$ cat config.mk
export PLATFORM = ihp-sg13g2
export DESIGN_NAME = toggle_counter
export DESIGN_NICKNAME = d
export VERILOG_FILES = /design/src/rtl/toggle_counter.sv
export SDC_FILE = /design/constraint.sdc
export NUM_CORES = 1
export LEC_CHECK = 0
export BUFFER_PORTS_ARGS = -buffer_cell sg13g2_buf_2
export CAP_MARGIN = 30
export CELL_PAD_IN_SITES_DETAIL_PLACEMENT = 1
export CELL_PAD_IN_SITES_GLOBAL_PLACEMENT = 1
export CORE_AREA = 24 24 87 90
export DETAILED_ROUTE_END_ITERATION = 8
export DIE_AREA = 0 0 111 114
export HOLD_SLACK_MARGIN = 0.08
export PLACE_DENSITY_LB_ADDON = 0.1
export SYNTH_ARGS = -nofsm -noshare
export SYNTH_HDL_FRONTEND = slang
export SYNTH_SLANG_ARGS = --single-unit
$ cat constraint.sdc
create_clock -name clk -period 0.9 [get_ports clk]
set_input_delay 0.045 -clock clk [delete_from_list [all_inputs] [get_ports clk]]
set_output_delay 0.045 -clock clk [all_outputs]
set_load 0.03 [all_outputs]
$ cat src/rtl/toggle_counter.sv
// toggle_counter: WIDTH-bit up/down counter built from T flip-flop stages.
// Counts between 0 and MAX, either wrapping or saturating at the ends, with
// synchronous clear/load, a one-cycle terminal-count pulse (tc) and a T
// flip-flop (div_out) that toggles on every terminal-count event.
// Every output is registered, so no input reaches an output combinationally.
module toggle_counter #(
   parameter int WIDTH     = 4,
   parameter int MAX       = 9,
   parameter bit SATURATE  = 1'b0,
   parameter int RESET_VAL = 0
) (
   input  logic             clk,
   input  logic             rst_n,
   input  logic             clr,
   input  logic             load,
   input  logic [WIDTH-1:0] load_val,
   input  logic             en,
   input  logic             up,
   output logic [WIDTH-1:0] q,
   output logic             tc,
   output logic             div_out
);

   // The terminal value, the reset value and the count step, all as
   // WIDTH-bit unsigned constants. Arithmetic on the count stays inside
   // WIDTH bits, so MAX = 2**WIDTH-1 wraps without needing a carry bit.
   localparam logic [WIDTH-1:0] MAX_V  = WIDTH'(MAX);
   localparam logic [WIDTH-1:0] RST_V  = WIDTH'(RESET_VAL);
   localparam logic [WIDTH-1:0] ONE_V  = WIDTH'(1);

   // Decoded conditions on the current count.
   logic             at_top;
   logic             at_bottom;
   logic             over_max;

   // Value the count should hold after this edge, and the per-stage toggle
   // mask that gets it there.
   logic [WIDTH-1:0] q_next;
   logic [WIDTH-1:0] t;

   // Next values of the flag outputs.
   logic             tc_next;
   logic             div_toggle;

   // Clamped load value: anything past MAX is taken as MAX.
   logic [WIDTH-1:0] load_clamped;

   // Decode where the count sits relative to its two boundaries.
   always_comb begin
      at_top       = (q == MAX_V);
      at_bottom    = (q == '0);
      over_max     = (q > MAX_V);
      load_clamped = (load_val > MAX_V) ? MAX_V : load_val;
   end

   // Pick the next count with clr > load > en priority. The terminal event
   // happens only when counting into a boundary, never on clr or load.
   always_comb begin
      q_next     = q;
      tc_next    = 1'b0;
      div_toggle = 1'b0;
      if (clr) begin
         q_next = '0;
      end else if (load) begin
         q_next = load_clamped;
      end else if (en) begin
         if (up) begin
            if (over_max) begin
               q_next = '0;
            end else if (at_top) begin
               tc_next    = 1'b1;
               div_toggle = 1'b1;
               q_next     = SATURATE ? MAX_V : '0;
            end else begin
               q_next = q + ONE_V;
            end
         end else begin
            if (over_max) begin
               q_next = MAX_V;
            end else if (at_bottom) begin
               tc_next    = 1'b1;
               div_toggle = 1'b1;
               q_next     = SATURATE ? '0 : MAX_V;
            end else begin
               q_next = q - ONE_V;
            end
         end
      end
   end

   // Each counter bit is a T flip-flop; its t input is set wherever the
   // current and next counts differ.
   always_comb begin
      t = q ^ q_next;
   end

   // Counter stages: toggle the bits selected by t; reset to RESET_VAL.
   always_ff @(posedge clk or negedge rst_n) begin
      if (!rst_n) begin
         q <= RST_V;
      end else begin
         q <= q ^ t;
      end
   end

   // Terminal-count pulse and the divided output, cleared by reset only;
   // clr and load leave div_out where it is.
   always_ff @(posedge clk or negedge rst_n) begin
      if (!rst_n) begin
         tc      <= 1'b0;
         div_out <= 1'b0;
      end else begin
         tc      <= tc_next;
         div_out <= div_out ^ div_toggle;
      end
   end

endmodule

==> flow_metrics.env, run 1 <==
export IMPL_wl_metal2_um=1230
export IMPL_yosysWarningCount=1
export IMPL_die_y_um=114
export IMPL_start_kind="register"
export IMPL_hold_slack_ns=0.0929
export IMPL_synthXorXnorAreaFrac_pct=3.26
export IMPL_nets=96
export IMPL_syn_to_final_growth_pct=22.8
export IMPL_place_congestion=0.522
export IMPL_cts_path_max_buffers=2
export IMPL_setup_violations=0
export IMPL_start_util_pct=23.4
export IMPL_fin_cells=85
export IMPL_crit_fanout=7
export IMPL_required_ns=0.90
export IMPL_worst_ep_arrival_time_ns=0.89
export IMPL_finalWirelength_um=2230
export IMPL_drv_cap=0
export IMPL_grt_use_total_pct=2.51
export IMPL_cts_inserted_buffers=3
export IMPL_metal3_wirelength_um=999
export IMPL_drt_first_pass_iters=4
export IMPL_drv_slew=0
export IMPL_postLayoutCoreUtil_pct=28.8
export IMPL_synth_comb_area_leader="simple AND/OR/NAND/NOR gates"
export IMPL_p_int_mw=0.579
export IMPL_cts_tree="built"
export IMPL_hpwl_um=1760
export IMPL_synth_compound_area_share_pct=22.4
export IMPL_worst_clock_skew_ns=0.00551
export IMPL_taps=0
export IMPL_vias_per_cell=5.87
export IMPL_rsz0062_at_grt="true"
export IMPL_yosysUniqueCellTypes=27
export IMPL_drv_fanout=0
export IMPL_dp_cells=76
export IMPL_setup_tns_ns=0
export IMPL_io_pins=16
export IMPL_clk_pin_slew_worst_paths_ns=0.04
export IMPL_final_area_um2=1090
export IMPL_core_area_um2=3800
export IMPL_placed_area_um2=1010
export IMPL_num_antenna_cells=0
export IMPL_power_frac_clock_pct=18.5
export IMPL_hp_class="input pin to register"
export IMPL_critical_path_endpoint_type="register"
export IMPL_synth_nets=67
export IMPL_yosysTopAreaCell="dfrbpq_1"
export IMPL_yosys_top_cells_area="dfrbpq_1 33%, o21ai_1 7.1%, a221oi_1 6.5%"
export IMPL_finalCritPeriodShare_pct=98.6
export IMPL_synth_seq_area_share_pct=33.0
export IMPL_switchingPower_mw=0.193
export IMPL_top_layer="Metal4"
export IMPL_power_leakage_nw=166
export IMPL_root_buffer="buf_2"
export IMPL_fillers=297
export IMPL_final_layout_size_suffix_gt1_share_pct=35.3
export IMPL_clock_sinks=6
export IMPL_antenna_found_initial=0
export IMPL_status="complete, no violations"
export IMPL_synth_avg_cell_area_um2=15.6
export IMPL_die_area_um2=12700
export IMPL_gr_total_overflow=0
export IMPL_combPwrFrac_pct=25.4
export IMPL_syn_area_um2=891
export IMPL_grt_pass1_vias=528
export IMPL_vias=499
export IMPL_metal4RoutedLength_um=2
export IMPL_io_buffers=15
export IMPL_period_needed_ns=0.888
export IMPL_relSlewSlack_pct=94.4
export IMPL_die_w_um=111
export IMPL_synth_cells=57
export IMPL_yosysTopAreaCellShare_pct=33.0
export IMPL_grt_max_degree=9
export IMPL_dr_first_iter_drc_count=31
export IMPL_hold_viol=0
export IMPL_worst_pin_slew_ns=0.140
export IMPL_num_rows=16
export IMPL_drc=0
export IMPL_vdd_drop_max_uv=2540
export IMPL_cts_max_level=1
export IMPL_p_sw_share_pct=25.0
export IMPL_final_cell_mix="21 x buf_2, 8 x buf_1, 7 x o21ai_1"
export IMPL_power_density_nw_per_um2=705
export IMPL_insertion_delay_ns=0.15
export IMPL_fmax_mhz=1130
export IMPL_grt_pass1_wl_um=3340
export IMPL_power_frac_seq_pct=56.1
export IMPL_synth_simple_gate_area_share_pct=27.7
export IMPL_ys_ff_latch=6
export IMPL_final_common_cell="buf_2"
export IMPL_synthMuxAreaShare_pct=2.04
export IMPL_ant_nets=0
export IMPL_wl_per_cell_um=26.2
export IMPL_criticalPathCategory="register to register"
-- per-layer routing --
| layer | track usage [%] | up-vias |
|---|---|---|
| Metal1 | - | 267 |
| Metal4 | 0 | 0 |
| Metal2 | 6.17 | 230 |
| Metal5 | 0 | - |
| Metal3 | 4.12 | 2 |
-- metrics by stage --
step	power [mW]	worst slack, ns
final	0.772	0.0124
after global routing	0.814	-0.0379
after CTS	0.772	0.0113
after detailed placement	0.625	0.0255
after global placement	0.628	0.0180
after floorplan	0.565	0.0287
-- what timing repair did --
item	in CTS	in global routing
hold buffers	1	0
endpoints found under the hold margin	3	0
resized for setup	0	3
endpoints found under the setup margin	0	4
setup buffers	0	4
-- cell type report --
cell class                      count  area, um2  share of cell area [%]
Inverter                            2       10.9                   0.995
Clock buffer                        4       34.5                    3.15
Sequential cell                     6        301                    27.5
Timing Repair Buffer               27        254                    23.2
Multi-Input combinational cell     46        494                    45.1
-- synthesized netlist by cell type --
master    n
a21o_1    2
a21oi_1   3
a21oi_2   1
a221oi_1  4
a22oi_1   1
and2_1    2
and4_1    1
buf_16    1
buf_8     2
dfrbpq_1  6
inv_1     2
mux2_1    1
nand2_1   1
nand2b_1  3
nand2b_2  1
nand3_1   4
nand3b_1  1
nor2_1    4
nor2_2    1
nor2b_1   2
nor3_1    1
o21ai_1   7
or2_1     1
or3_1     2
or3_2     1
xnor2_1   1
xor2_1    1
-- sequential cells by signal (all words and copies together) (netlist names) --
name and flops:
tc 1, div_out 1, q 4
-- worst paths after layout --
path / endpoint / start / slack [ns] / depth (start not counted)
hold reg to reg: div_out / div_out / 0.28 / 1
hold / removal: q[3] / load_val[3] / 0.09 / 3
setup / recovery: q[0] / q[2] / 0.01 / 4
max in group asynchronous: q[2] / rst_n / 0.74 / 1
setup reg to reg: q[0] / q[2] / 0.01 / 4
min in group asynchronous: div_out / rst_n / 0.13 / 1
-- power by group through the flow --
stage,clock network [mW],logic (mW),registers [mW]
floorplan,0,0.0990,0.466
global placement,0,0.190,0.437
detailed placement,0,0.188,0.437
CTS,0.148,0.191,0.433
global route,0.162,0.215,0.436
finish,0.143,0.196,0.433
-- worst max-delay path, cell delays in order, from the launching register on --
cell and delay (ns):
dfrbpq_2 0.22, o21ai_1 0.12, mux2_1 0.18, or2_1 0.10, a221oi_1 0.13
-- cells by family after synthesis --
family,after synthesis
flip-flops,6
XOR/XNOR,2
AO/OA/AOI/OAI,18
multiplexers,1
buffers and inverters,5
AND/OR/NAND/NOR,25
(Power assumes the default switching activity.)
==> run 2, diff against run 1 <==
- PLACE_DENSITY: default -> 0.51
- PLACE_DENSITY_LB_ADDON: 0.1 -> default
==> run 2 against run 1 <==
Fmax fell by 0.52%. Sequential share of layout area rose by 0.16 points. Highest routed layer is now Metal3. Register-to-register slack about the same. Final cell count grew 1.2%.
==> flow_metrics.env, run 2 (synthesis results as in run 1) <==
export IMPL_cts_resized=0
export IMPL_vias_per_cell=5.67
export IMPL_hp_class="input pin to register"
export IMPL_syn_to_final_growth_pct=21.4
export IMPL_hp_start="load_val[3]"
export IMPL_drv_cap=0
export IMPL_reg_top3="q: 4 flops, div_out: 1 flops, tc: 1 flops"
export IMPL_worst_clock_skew_ns=0.00559
export IMPL_postLayoutCoreUtil_pct=28.4
export IMPL_fmax_mhz=1120
export IMPL_finalCritPeriodShare_pct=99.1
export IMPL_grt_pass1_wl_um=3360
export IMPL_required_ns=0.90
export IMPL_final_cell_mix="20 x buf_2, 11 x buf_1, 7 x o21ai_1"
export IMPL_hold_viol=0
export IMPL_drt_first_pass_iters=3
export IMPL_num_antenna_cells=0
export IMPL_fillers=311
export IMPL_insertion_delay_ns=0.15
export IMPL_power_leakage_nw=163
export IMPL_cts_inserted_buffers=3
export IMPL_crit_fanout=6
export IMPL_setup_violations=0
export IMPL_wl_per_cell_um=25.1
export IMPL_die_area_um2=12700
export IMPL_cts_path_max_buffers=2
export IMPL_worst_pin_slew_ns=0.161
export IMPL_relSlewSlack_pct=93.6
export IMPL_io_pins=16
export IMPL_fin_cells=86
export IMPL_grt_pass1_vias=531
export IMPL_io_buffers=15
export IMPL_top_register="q"
export IMPL_critical_path_endpoint_type="register"
export IMPL_final_common_cell="buf_2"
export IMPL_dr_first_iter_drc_count=16
export IMPL_grt_max_degree=9
export IMPL_dp_cells=75
export IMPL_vias=488
export IMPL_rsz0062_at_grt="true"
export IMPL_vdd_drop_max_uv=2380
export IMPL_hpwl_um=1720
export IMPL_finalWirelength_um=2160
export IMPL_num_rows=16
export IMPL_reg2reg_from="q[0]"
export IMPL_gr_total_overflow=0
export IMPL_worst_ep_arrival_time_ns=0.90
export IMPL_clock_sinks=6
export IMPL_final_layout_size_suffix_gt1_share_pct=31.4
export IMPL_setup_tns_ns=0
export IMPL_cts_max_level=1
export IMPL_place_congestion=0.501
export IMPL_nets=97
export IMPL_grt_use_total_pct=2.44
export IMPL_status="complete, no violations"
export IMPL_seq_area_um2=299
export IMPL_wl_metal2_um=1230
export IMPL_ant_nets=0
export IMPL_criticalPathCategory="register to register"
export IMPL_start_kind="register"
export IMPL_total_power_mw=0.762
export IMPL_clk_pin_slew_worst_paths_ns=0.04
export IMPL_drc=0
export IMPL_hold_slack_ns=0.0973
export IMPL_period_needed_ns=0.892
export IMPL_taps=0
export IMPL_core_area_um2=3800
export IMPL_antenna_found_initial=0
export IMPL_cts_tree="built"
export IMPL_largest_reg_flops=4
export IMPL_drv_slew=0
export IMPL_multi_input_area_um2=494
export IMPL_metal3_wirelength_um=934
export IMPL_root_buffer="buf_2"
export IMPL_power_density_nw_per_um2=705
export IMPL_metal4RoutedLength_um=0
export IMPL_die_y_um=114
export IMPL_start_util_pct=23.4
export IMPL_crit_start="q[0]"
export IMPL_die_w_um=111
export IMPL_drv_fanout=0
==> run 2: report_power, final <==
part | internal [mW] | switching [mW]
clock network | 0.0779 | 0.0620
registers | 0.409 | 0.0204
logic | 0.0871 | 0.106
==> run 2: worst max-delay path, stage by stage, from the launching register on <==
cell and delay, ns:
dfrbpq_2 0.23, nand3_1 0.12, or3_1 0.16, a21o_1 0.12, a221oi_1 0.13
==> run 2: layout make-up <==
type	count	area share, %
clock buffer	4	3.19
inverter	2	1.01
multi-input combinational	46	45.6
sequential	6	27.7
timing repair buffer	28	22.5
==> run 2: repair_timing <==
| action | in CTS | in global routing |
|---|---|---|
| hold buffers | 1 | 0 |
| setup buffers | 1 | 5 |
| hold endpoints to repair | 3 | 0 |
| setup endpoints to repair | 1 | 4 |
| pin swaps | 0 | 2 |
==> run 2: metrics by stage <==
step                worst slack, ns  area, um2
floorplan                    0.0287        896
global placement           -0.00160        985
detailed placement          0.00462        985
CTS                        0.000842       1050
global route                -0.0867       1080
finish                      0.00771       1080
==> run 2: worst paths after layout <==
path	slack (ns)	depth (start not counted)	to
setup / recovery	0.008	4	q[2]
min in group asynchronous	0.13	1	q[0]
setup reg to reg	0.008	4	q[2]
max in group asynchronous	0.75	1	q[1]
hold / removal	0.1	3	q[3]
hold reg to reg	0.28	1	div_out
==> run 2: routing by layer <==
metal | part of all wire, % | vias up | global-route usage [%]
Metal1 | - | 269 | -
Metal3 | 43 | 0 | 3.50
Metal2 | 57 | 219 | 6.71
Metal4 | 0 | 0 | 0
Metal5 | 0 | - | 0
==> run 3, diff against run 2 <==
==> constraint.sdc (replaced) <==
create_clock -name clk -period 0.9 [get_ports clk]
set_input_delay 0.045 -clock clk [delete_from_list [all_inputs] [get_ports clk]]
set_output_delay 0.045 -clock clk [all_outputs]
set_load 0.1 [all_outputs]
==> run 3 against run 2 <==
Final cell count fell by 1.2%. Non-clock buffer count did not move. Total power rose by 10%. Setup slack got worse by 0.00070 ns. Sequential share of layout area rose by 0.31 points. Core utilization fell by 0.14 points. Clock skew fell by 0.0048 ns.
==> flow_metrics.env, run 3 (synthesis results as in run 1) <==
export IMPL_criticalPathCategory="register to register"
export IMPL_drv_slew=0
export IMPL_top_register="q"
export IMPL_finalCritPeriodShare_pct=99.2
export IMPL_antenna_found_initial=0
export IMPL_drt_first_pass_iters=4
export IMPL_hold_viol=0
export IMPL_setup_ws_ns=0.00700
export IMPL_drv_fanout=0
export IMPL_wl_per_cell_um=26.4
export IMPL_vias=511
export IMPL_rsz0062_at_grt="true"
export IMPL_setup_violations=0
export IMPL_cts_path_max_buffers=2
export IMPL_gr_total_overflow=0
export IMPL_reg2reg_to="q[0]"
export IMPL_pre_cts_ws_ns=0.00835
export IMPL_worst_ep_arrival_time_ns=0.90
export IMPL_largest_reg_flops=4
export IMPL_cts_max_level=1
export IMPL_power_density_nw_per_um2=782
export IMPL_reg_top3="q: 4 flops, div_out: 1 flops, tc: 1 flops"
export IMPL_r2r_cells=4
export IMPL_grt_pass1_vias=557
export IMPL_place_congestion=0.494
export IMPL_taps=0
export IMPL_io_buffers=15
export IMPL_dr_first_iter_drc_count=43
export IMPL_vias_per_cell=6.01
export IMPL_io_pins=16
export IMPL_min_to="q[1]"
export IMPL_ant_nets=0
export IMPL_grt_max_degree=9
export IMPL_grt_use_total_pct=2.52
export IMPL_core_area_um2=3800
export IMPL_num_antenna_cells=0
export IMPL_cts_inserted_buffers=3
export IMPL_clock_sinks=6
export IMPL_hp_class="input pin to register"
export IMPL_relSlewSlack_pct=91.4
export IMPL_reg2reg_from="q[1]"
export IMPL_insertion_delay_ns=0.14
export IMPL_critical_path_endpoint_type="register"
export IMPL_vdd_drop_max_uv=4150
export IMPL_fmax_mhz=1120
export IMPL_grt_pass1_wl_um=3490
export IMPL_crit_fanout=6
export IMPL_drv_cap=0
export IMPL_syn_to_final_growth_pct=20.8
export IMPL_period_needed_ns=0.893
export IMPL_r2r_slack_ns=0.007
export IMPL_die_area_um2=12700
export IMPL_required_ns=0.91
export IMPL_num_rows=16
export IMPL_hp_start="load_val[1]"
export IMPL_start_util_pct=23.4
export IMPL_worst_pin_slew_ns=0.216
export IMPL_root_buffer="buf_2"
export IMPL_final_cell_mix="20 x buf_2, 10 x buf_1, 7 x o21ai_1"
export IMPL_hpwl_um=1780
export IMPL_final_layout_size_suffix_gt1_share_pct=32.9
export IMPL_drc=0
export IMPL_die_w_um=111
export IMPL_clk_pin_slew_worst_paths_ns=0.04
export IMPL_status="complete, no violations"
export IMPL_total_power_mw=0.841
export IMPL_power_leakage_nw=166
export IMPL_die_y_um=114
export IMPL_crit_start="q[1]"
export IMPL_start_kind="register"
export IMPL_whs_path_depth=3
export IMPL_final_common_cell="buf_2"
export IMPL_cts_tree="built"
export IMPL_finalWirelength_um=2240
export IMPL_worst_clock_skew_ns=0.000747
export IMPL_nets=97
## run 3: cell count changes in the layout (fill, tap and decap cells not counted)
cell | before | now
buf_1 | 11 | 10
dfrbpq_1 | 3 | 2
dfrbpq_2 | 3 | 4
## run 3: area by class of cell
cell class / count / area (um2)
inverters: 2 / 10.9
flip-flops and latches: 6 / 301
clock buffers: 3 / 27.2
multi-input cells: 46 / 494
fillers: 302 / 2730
repair buffers: 28 / 243
## run 3: power by group
group	total [mW]	switching, mW	internal (mW)
registers	0.432	0.0218	0.410
clock network	0.127	0.0612	0.0654
logic	0.283	0.195	0.0879
## run 3: through the flow
| step | instance area (um2) | setup TNS (ns) | utilization, % | hold slack (ns) | cells |
|---|---|---|---|---|---|
| floorplan | 898 | -0.292 | - | 0.101 | 57 |
| global placement | 1010 | 0 | 26.5 | 0.210 | 78 |
| detailed placement | 1010 | 0 | 26.5 | 0.209 | 78 |
| CTS | 1070 | 0 | 28.1 | 0.0955 | 84 |
| global route | 1080 | -0.0387 | 28.3 | 0.0974 | 85 |
| finish | 1080 | 0 | 28.3 | 0.0947 | 85 |
## run 3: how the worst max path moves through the flow
stage,to,cells after the start
global placement,q[3],5
finish,q[0],4
detailed placement,q[3],5
CTS,q[0],4
floorplan,q[2],4
global route,q[0],4
## run 3: repair_timing
action	CTS	global route
hold endpoints to repair	3	0
cloned	0	0
setup buffers	2	1
endpoints found under the setup margin	2	3
pin swaps	1	1
hold buffers	1	0
resized for setup	1	0
## run 3: worst max-delay path: stages, from the launching register on
cell	delay, ns
dfrbpq_2	0.21
o21ai_1	0.13
mux2_1	0.19
or2_1	0.11
a221oi_1	0.12
## run 3: layer usage
| metal | track usage [%] | wire (um) | vias up |
|---|---|---|---|
| Metal2 | 6.79 | 1220 | 238 |
| Metal3 | 3.72 | 1010 | 4 |
| Metal1 | - | - | 269 |
| Metal4 | 0 | 10 | 0 |
| Metal5 | 0 | 0 | - |
